### config.mk
export PLATFORM = asap7
export DESIGN_NAME = writeback_queue
export DESIGN_NICKNAME = d
export VERILOG_FILES = /design/src/rtl/writeback_queue_pkg.sv /design/src/rtl/wbq_fwd_match.sv /design/src/rtl/writeback_queue.sv
export SDC_FILE = /design/constraint.sdc
export NUM_CORES = 1
export LEC_CHECK = 0
export ABC_AREA = 1
export ABC_CLOCK_PERIOD_IN_PS = 200
export BUFFER_PORTS_ARGS = -buffer_cell BUFx2_ASAP7_75t_R
export CAP_MARGIN = 20
export CORE_ASPECT_RATIO = 2
export CORE_UTILIZATION = 52
export CORNER = BC
export DETAILED_ROUTE_END_ITERATION = 7
export PLACE_DENSITY_LB_ADDON = 0.1
export SLEW_MARGIN = 15
export SYNTH_ARGS = -nofsm -noshare
export SYNTH_HDL_FRONTEND = slang
export SYNTH_SLANG_ARGS = --single-unit
### constraint.sdc
# times in ps, capacitances in fF
create_clock -name clock -period 200 [get_ports clock]
set_input_delay 10 -clock clock [delete_from_list [all_inputs] [get_ports clock]]
set_output_delay 10 -clock clock [all_outputs]
set_load 2 [all_outputs]
### src/rtl/writeback_queue_pkg.sv
// -----------------------------------------------------------------------------
// writeback_queue_pkg
//   Shared register-file geometry for the writeback queue and its lookup
//   sub-module. The same values are used by the register file itself:
//   32 registers of 32 bits, addressed by 5 bits, with R0 hard-wired to zero.
// -----------------------------------------------------------------------------
package writeback_queue_pkg;

  localparam int RF_ADDR_W = 5;
  localparam int RF_DATA_W = 32;

endpackage

### src/rtl/wbq_fwd_match.sv
// -----------------------------------------------------------------------------
// wbq_fwd_match
//   One bypass lookup port. Compares a read address against a set of pending
//   writes and returns the data of the youngest valid match.
//   Entries are supplied age-ordered: index 0 is the oldest candidate and
//   index N-1 the youngest, so a later match overrides an earlier one.
//   Address 0 (R0) never hits because R0 always reads as zero.
// Ports:
//   lk_addr    in   ADDR_W     register address being read
//   ent_addr   in   N*ADDR_W   candidate destination addresses, oldest first
//   ent_data   in   N*DATA_W   candidate write values, oldest first
//   ent_valid  in   N          candidate valid flags
//   hit        out  1          a valid candidate targets lk_addr
//   data       out  DATA_W     youngest matching value, 0 when no hit
// -----------------------------------------------------------------------------
module wbq_fwd_match
  import writeback_queue_pkg::*;
#(
  parameter int N      = 5,
  parameter int ADDR_W = RF_ADDR_W,
  parameter int DATA_W = RF_DATA_W
) (
  input  logic [ADDR_W-1:0]   lk_addr,
  input  logic [N*ADDR_W-1:0] ent_addr,
  input  logic [N*DATA_W-1:0] ent_data,
  input  logic [N-1:0]        ent_valid,
  output logic                hit,
  output logic [DATA_W-1:0]   data
);

  logic lk_nonzero;

  assign lk_nonzero = (lk_addr != {ADDR_W{1'b0}});

  // Priority select: scanning oldest to youngest lets the youngest match win.
  always_comb begin
    hit  = 1'b0;
    data = {DATA_W{1'b0}};
    for (int i = 0; i < N; i++) begin
      hit  = hit | (ent_valid[i] & lk_nonzero & (ent_addr[i*ADDR_W +: ADDR_W] == lk_addr));
      data = (ent_valid[i] & lk_nonzero & (ent_addr[i*ADDR_W +: ADDR_W] == lk_addr))
             ? ent_data[i*DATA_W +: DATA_W] : data;
    end
  end

endmodule

### src/rtl/writeback_queue.sv
// -----------------------------------------------------------------------------
// writeback_queue
//   Small FIFO between the execute/load path and the register-file write port.
//   Accepts one write per cycle, drains one per cycle into a registered
//   (enable, RW, PW) stage, and stalls the drain while rf_hold is high.
//   Writes to R0 complete the handshake but are dropped.
//   Optional bypass lookups on the A/B/D read ports see every queued entry plus
//   the output stage, youngest first.
// Configuration macro:
//   WBQ_FORWARD_EN  defined   -> three wbq_fwd_match lookup ports are built
//                   undefined -> lk_hit and lk_data are constant zero
// Ports:
//   clock      in   1          rising-edge clock (register-file clock)
//   reset_n    in   1          asynchronous active-low reset
//   in_valid   in   1          producer offers a write
//   in_ready   out  1          a slot is free (count != DEPTH)
//   in_addr    in   ADDR_W     destination register
//   in_data    in   DATA_W     write value
//   rf_hold    in   1          write port borrowed this cycle, do not pop
//   rf_enable  out  1          register-file write enable (registered)
//   rf_addr    out  ADDR_W     register-file RW (registered)
//   rf_data    out  DATA_W     register-file PW (registered)
//   lk_addr    in   3*ADDR_W   lookup addresses {D,B,A}
//   lk_hit     out  3          pending-write hit {D,B,A}
//   lk_data    out  3*DATA_W   forwarded values {D,B,A}
// -----------------------------------------------------------------------------
module writeback_queue
  import writeback_queue_pkg::*;
#(
  parameter int DEPTH  = 4,
  parameter int DATA_W = RF_DATA_W,
  parameter int ADDR_W = RF_ADDR_W
) (
  input  logic                clock,
  input  logic                reset_n,
  input  logic                in_valid,
  output logic                in_ready,
  input  logic [ADDR_W-1:0]   in_addr,
  input  logic [DATA_W-1:0]   in_data,
  input  logic                rf_hold,
  output logic                rf_enable,
  output logic [ADDR_W-1:0]   rf_addr,
  output logic [DATA_W-1:0]   rf_data,
  input  logic [3*ADDR_W-1:0] lk_addr,
  output logic [2:0]          lk_hit,
  output logic [3*DATA_W-1:0] lk_data
);

  localparam int PTR_W = (DEPTH > 1) ? $clog2(DEPTH) : 1;
  localparam int CNT_W = $clog2(DEPTH + 1);
  localparam logic [CNT_W-1:0] FULL_COUNT = CNT_W'(DEPTH);

  logic [ADDR_W-1:0] mem_addr [DEPTH];
  logic [DATA_W-1:0] mem_data [DEPTH];
  logic [PTR_W-1:0]  wr_ptr;
  logic [PTR_W-1:0]  rd_ptr;
  logic [CNT_W-1:0]  count;
  logic              do_push;
  logic              do_pop;

  // Full is judged on the registered count only, so a pop in the same cycle
  // never opens a slot early and in_ready has no path from rf_hold.
  assign in_ready = (count != FULL_COUNT);
  assign do_push  = in_valid & in_ready & (in_addr != {ADDR_W{1'b0}});
  assign do_pop   = (count != {CNT_W{1'b0}}) & ~rf_hold;

  // Pointer and occupancy bookkeeping.
  always_ff @(posedge clock or negedge reset_n) begin
    if (!reset_n) begin
      wr_ptr <= {PTR_W{1'b0}};
      rd_ptr <= {PTR_W{1'b0}};
      count  <= {CNT_W{1'b0}};
    end else begin
      if (do_push) begin
        wr_ptr <= wr_ptr + PTR_W'(1);
      end
      if (do_pop) begin
        rd_ptr <= rd_ptr + PTR_W'(1);
      end
      case ({do_push, do_pop})
        2'b10:   count <= count + CNT_W'(1);
        2'b01:   count <= count - CNT_W'(1);
        default: count <= count;
      endcase
    end
  end

  // Entry storage, written at the tail.
  always_ff @(posedge clock or negedge reset_n) begin
    if (!reset_n) begin
      for (int i = 0; i < DEPTH; i++) begin
        mem_addr[i] <= {ADDR_W{1'b0}};
        mem_data[i] <= {DATA_W{1'b0}};
      end
    end else begin
      if (do_push) begin
        mem_addr[wr_ptr] <= in_addr;
        mem_data[wr_ptr] <= in_data;
      end
    end
  end

  // Registered write-port stage; address/data hold when idle.
  always_ff @(posedge clock or negedge reset_n) begin
    if (!reset_n) begin
      rf_enable <= 1'b0;
      rf_addr   <= {ADDR_W{1'b0}};
      rf_data   <= {DATA_W{1'b0}};
    end else begin
      if (do_pop) begin
        rf_enable <= 1'b1;
        rf_addr   <= mem_addr[rd_ptr];
        rf_data   <= mem_data[rd_ptr];
      end else begin
        rf_enable <= 1'b0;
      end
    end
  end

`ifdef WBQ_FORWARD_EN
  localparam int NENT = DEPTH + 1;

  logic [NENT*ADDR_W-1:0] ent_addr;
  logic [NENT*DATA_W-1:0] ent_data;
  logic [NENT-1:0]        ent_valid;

  // Age-ordered candidate list: slot 0 is the output stage (oldest), slot k+1
  // is the k-th queued entry counted from the head.
  always_comb begin
    ent_addr  = {(NENT*ADDR_W){1'b0}};
    ent_data  = {(NENT*DATA_W){1'b0}};
    ent_valid = {NENT{1'b0}};
    ent_addr[0 +: ADDR_W] = rf_addr;
    ent_data[0 +: DATA_W] = rf_data;
    ent_valid[0]          = rf_enable;
    for (int k = 0; k < DEPTH; k++) begin
      ent_addr[(k+1)*ADDR_W +: ADDR_W] = mem_addr[PTR_W'(rd_ptr + PTR_W'(k))];
      ent_data[(k+1)*DATA_W +: DATA_W] = mem_data[PTR_W'(rd_ptr + PTR_W'(k))];
      ent_valid[k+1]                   = (CNT_W'(k) < count);
    end
  end

  for (genvar p = 0; p < 3; p++) begin : g_lookup
    wbq_fwd_match #(
      .N      (NENT),
      .ADDR_W (ADDR_W),
      .DATA_W (DATA_W)
    ) u_match (
      .lk_addr   (lk_addr[p*ADDR_W +: ADDR_W]),
      .ent_addr  (ent_addr),
      .ent_data  (ent_data),
      .ent_valid (ent_valid),
      .hit       (lk_hit[p]),
      .data      (lk_data[p*DATA_W +: DATA_W])
    );
  end
`else
  // No bypass: consumers must stall on pending writes.
  logic lk_addr_unused;

  assign lk_addr_unused = ^lk_addr;
  assign lk_hit         = 3'b000;
  assign lk_data        = {(3*DATA_W){1'b0}};
`endif

endmodule

; Word-level counts from Yosys, hierarchy flattened
; Index checks and enable logic that the tools add are counted.
[word_totals]
reg_bits = 193
latchBits = 0
ramBits = 0
rom_bits = 0
in_bits = 56
out_inout_bits = 138
wordCells = 48
memories = 0
[classes]
n_addsub = 4
multipliers = 0
n_div = 0
n_lt_le_gt_ge = 3
n_eq_ne = 3
n_shift = 0
n_mux = 14
bitwise = 6
reduce_logical = 4
[op_table]
columns = operator, n
row1 = 128-bit bitwise mux, 1
row2 = 32-bit 2-to-1 mux, 3
row3 = 32-bit binary-select mux with 2-bit select, 1
row4 = 32-bit demux with 2-bit select, 1
row5 = 20-bit bitwise mux, 1
row6 = 5-bit 2-to-1 mux, 3
row7 = 5-bit binary-select mux with 2-bit select, 1
row8 = 5-bit demux with 2-bit select, 1
row9 = "3-bit >= comparator, second input constant", 2
row10 = 2-bit inverter with 3-bit output, 2
row11 = 3-bit case mux with 2 select lines, 1
row12 = 5-bit nonzero test, 1
row13 = "2-bit by 1-bit adder with 2-bit output, second input constant", 2
row14 = "3-bit by 1-bit adder with 3-bit output, second input constant", 1
row15 = 1-bit AND, 3
row16 = "3-bit by 1-bit less-than comparator with 1-bit output, second input constant", 1
row17 = "3-bit inequality test, second input constant", 1
row18 = 3-bit nonzero test, 1
row19 = "3-bit by 1-bit subtractor with 3-bit output, second input constant", 1
row20 = "2-bit by 1-bit equality test with 1-bit output, second input constant", 1
row21 = "2-bit equality test, second input constant", 1
row22 = 2-bit nonzero test, 1
row23 = 1-bit logical AND, 1
row24 = 1-bit 2-to-1 mux, 1
row25 = 1-bit inverter, 1

; Longest topological paths before layout
[logic_depth]
ltp_word = 6
ltp_mapped = 10
ltp_nobuf = 7

; Worst setup path before layout
; Ideal clock, no wire load.
[synth_timing]
path_kind = reg-to-reg
from = reg count[1]
to = reg mem_addr[1] in the netlist's numbering
setup_ps = 14.6
arrival_time_ps = 187.6
required_time_ps = 185.4
slack_ps = -2.3
path_stages_with_launch = 9
path_buffers = 3
synth_period_minus_slack_ps = 202.3
cell_sequence = DFFASRHQNx1 NAND2x1 OAI21x1 NOR2x2 BUFx6f NAND2x2 BUFx6f BUFx3 OA21x2
[synth_via]
elab_chain_cells = 3
[synth_lines]
columns = element, line
row1 = start: declaration, writeback_queue.sv:57  ; logic [CNT_W-1:0] count;
row2 = start signal: assignment, writeback_queue.sv:72  ; count <= {CNT_W{1'b0}};
row3 = start signal: assignment, writeback_queue.sv:81  ; 2'b10: count <= count + CNT_W'(1);
row4 = start signal: assignment, writeback_queue.sv:82  ; 2'b01: count <= count - CNT_W'(1);
row5 = 3-bit inequality test, writeback_queue.sv:63  ; assign in_ready = (count != FULL_COUNT);
row6 = 1-bit AND (2 in a row), writeback_queue.sv:64  ; assign do_push = in_valid & in_ready & (in_addr != {ADDR_W{1'b0}});
row7 = end signal: indexed assignment, writeback_queue.sv:92  ; mem_addr[i] <= {ADDR_W{1'b0}};
row8 = end signal: indexed assignment, writeback_queue.sv:97  ; mem_addr[wr_ptr] <= in_addr;
row9 = end: declaration, writeback_queue.sv:53  ; logic [ADDR_W-1:0] mem_addr [DEPTH];
; Every way passes these cells.
; A chain may end at the register's enable or synchronous reset.

; Final worst setup path
[layout_timing]
from = reg count[1]
to = reg mem_data[110] in the netlist's numbering
[layout_via]
elab_chain_cells = 3
[layout_lines]
columns = element, line
row1 = 3-bit inequality test, writeback_queue.sv:63
row2 = 1-bit AND (2 in a row), writeback_queue.sv:64
row3 = end signal: indexed assignment, writeback_queue.sv:93  ; mem_data[i] <= {DATA_W{1'b0}};
row4 = end signal: indexed assignment, writeback_queue.sv:98  ; mem_data[wr_ptr] <= in_data;
row5 = end: declaration, writeback_queue.sv:54  ; logic [DATA_W-1:0] mem_data [DEPTH];
; Every way passes these cells.

==> flow_metrics.py <==
metrics = {
    "synthesis": {
        "netlist_area_sq_um": 146,
        "synth.avg_cell_area_sq_um": 0.140,
        "synth-simple-area-share": 0.145,
        "synth.largest_area_cell": "DFFASRHQNx1",
        "yosysUniqueCellTypes": 25,
        "synth_seq_cells": 193,
        "synth.top_cells.by_area": "DFFASRHQNx1 50%, OA21x2 8.9%, AO21x1 8.0%, BUFx2 7.4%, NAND2x1 7.3%",
        "synthXorXnorAreaFrac": 0.00548,
        "synthCells": 1041,
        "yosysTopAreaCellShare": 0.500,
        "synthAdderAreaFrac": 0,
        "synth-seq-area-share": 0.500,
        "synth_comb_area_leader": "compound AO/OA/AOI/OAI gates",
        "synthArstFlopShare": 1.00,
        "yosys_warnings": 1,
        "synth_ff_type": "DFFASRHQNx1",
        "synth_compound_area_frac": 0.230,
    },
    "sta": {
        "finalCritPeriodShare": 0.986,
        "finClkSkew_ps": 6.94,
        "fin_crit_ps": 197,
        "setup_viol_count_final": 0,
        "max_freq_ghz": 5.07,
        "maxSlewViolCount": 0,
        "fin_ws_ps": 2.73,
        "hold_violations": 0,
        "maxSlewHeadroom": 0.535,
        "hold_ws_ps": 0.835,
        "rsz0062_at_grt": "yes",
        "tightest_slew_ps": 149,
    },
    "worst_setup_path": {
        "cp.depth": 8,
        "critPathSlowestCell": "DFFASRHQNx1",
        "crit_required_ps": 246,
        "rrSetupSlack_ps": 3,
        "rr_endpoint": "mem_data[110]",
        "arrival_ps": 243,
        "r2r_cells": 8,
        "crit_buf_inv": 2,
        "cp_slowest_stage_delay_ps": 44,
        "cp_max_fo": 13,
        "start_kind": "flip-flop",
        "path_cells": "NAND2x1, OAI21x1, NOR2x2, BUFx3, NAND2x2, BUFx6f, NAND2x1, OA21x2",
        "critPathKind": "reg -> reg",
        "r2r-start": "count[1]",
        "cp_common_cell": "NAND2x1",
        "cp-end-kind": "flip-flop",
        "crit_family": "simple AND/OR/NAND/NOR gates",
    },
    "pwr": {
        "leakagePower_nw": 88.1,
        "powerDensity_nw_per_um2": 46800,
        "peakVddDrop_mv": 12.6,
    },
    "global_routing": {
        "grt_max_degree": 65,
        "grt_pass1_wl_mm": 4.87,
        "overflow": 0,
        "grt_pass1_vias": 9753,
        "gr-usage-all-layers": 0.106,
    },
    "layout": {
        "fill_cells": 1550,
        "nNetsFinal": 1511,
        "syn_to_final_growth_pct": 24.0,
        "drive_gt1_frac": 0.340,
        "layout_common_cells": "216 x BUFx2, 193 x DFFASRHQNx1, 193 x TIEHIx1",
        "antennaDiodeCount": 0,
        "fin_util": 0.653,
        "fin_area_sq_um": 181,
        "final_common_cell": "BUFx2",
    },
    "die": {
        "ios": 194,
        "fp.dieW_um": 13.9,
        "die_y_um": 25.7,
        "start_util": 0.526,
        "core_sq_um": 278,
        "fp-row-count": 87,
        "dieArea_sq_um": 356,
    },
    "outcome": {
        "outcome": "finished clean",
    },
    "hold_path": {
        "min_to": "mem_data[27]",
        "hp-start": "in_data[27]",
        "holdPathStages": 5,
        "hold_class": "in -> reg",
    },
    "place": {
        "dp_hpwl_mm": 2.00,
        "numPortBuffers": 79,
        "dpl-instance-area_sq_um": 163,
        "post-place-ws_ps": 3.62,
        "globalplace.congestion": 0.548,
    },
    "clock_network": {
        "clockBufferDepth": 2,
        "cts_buffers": 17,
        "clk_latency_ps": 62,
        "clock-sinks": 193,
        "htreeDepth": 4,
        "clk_pin_slew_ps": 11,
        "cts_root_buf": "BUFx8",
        "cts_tree": "done",
    },
    "routing": {
        "firstDrtPassIters": 4,
        "routed_wl_mm": 3.05,
        "routedWlPerCell_um": 1.86,
        "first_iter_violations": 192,
        "ant_nets": 0,
        "avgViaCountPerCell": 6.19,
        "route.vias.total": 10163,
        "drcViolationCount": 0,
    },
    "job": {
        "maxCapViolations": 0,
    },
}
[worst max-delay path by stage]
stage,end,startpoint,slack [ps]
after floorplan,mem_addr[1],count[1],-2
after global placement,mem_data[52],count[1],6
after detailed placement,mem_data[55],count[2],4
after CTS,mem_data[99],count[0],-1
after global routing,mem_data[99],count[1],-3
final,mem_data[110],count[1],3
[worst min-delay path, stage by stage]
cell	delay (ps)
BUFx2	10
BUFx2	12
BUFx2	12
BUFx2	15
OA21x2	17
[final cells by class]
type	count	area, sq um	share of cell area
Sequential cell	193	73.2	0.403
Multi-Input combinational cell	579	55.7	0.307
Timing Repair Buffer	270	22.5	0.124
Tie cell	292	12.8	0.0704
Clock buffer	26	7.17	0.0396
Tap cell	174	5.07	0.0280
Inverter	102	4.51	0.0248
Clock inverter	5	0.423	0.00233
[repair_timing]
item                                   CTS  global route
pin swaps                                3             3
hold buffers                           125            13
setup endpoints to repair               29            88
resized for setup                        6             5
setup buffers                            3             1
endpoints found under the hold margin  187            21
cloned                                   1             0
[metal layers]
| metal | vias up | part of all wire | GRT usage | routed length (um) |
|---|---|---|---|---|
| M1 | 3813 | - | - | - |
| M2 | 5714 | 0.33 | 0.218 | 1010 |
| M3 | 552 | 0.55 | 0.240 | 1670 |
| M4 | 84 | 0.093 | 0.0303 | 283 |
| M5 | 0 | 0.027 | 0.0300 | 81 |
| M6 | 0 | 0 | 0 | 0 |
| M7 | - | 0 | 0 | 0 |
[kinds of logic after synthesis]
group	count (synthesis)
AOI/OAI and AO/OA	337
xor gates and xnor gates	5
buffers and inverters	267
DFF	193
other	2
and+or+nand+nor	237
[registers in the layout, indices dropped and copies added, names as in the netlist]
| name | cells |
|---|---|
| mem_addr | 20 |
| mem_data | 128 |
| rf_data | 32 |
| rf_addr | 5 |
| rd_ptr | 2 |
| count | 3 |
| rf_enable | 1 |
| wr_ptr | 2 |
[where the power goes]
group | leakage, nW | internal (W) | switching [W] | total (W)
combinational | 57.6 | 0.00201 | 0.00196 | 0.00397
clock | 7.43 | 0.00104 | 0.000589 | 0.00163
sequential | 23.0 | 0.00249 | 0.000404 | 0.00289
[metrics by stage]
stage | instances | total power [W] | setup TNS [ps]
after floorplan | 1331 | 0.00621 | -74.1
after global placement | 1467 | 0.00675 | 0
after detailed placement | 1467 | 0.00678 | 0
after CTS | 1627 | 0.00849 | -4.79
after global routing | 1641 | 0.00878 | -28.7
final | 1641 | 0.00849 | 0
[Yosys cell counts, types with 3 or more instances]
cell type	n
NOR2x1	17
OA21x2	128
INVx1	100
DFFASRHQNx1	193
BUFx12f	3
OA211x2	16
BUFx2	149
AND2x2	41
AND3x1	51
NAND2x1	122
OAI21x1	54
BUFx3	11
XOR2x2	5
AO21x1	134
NAND3x1	3
Note: power is estimated with default switching activity, not from simulation.
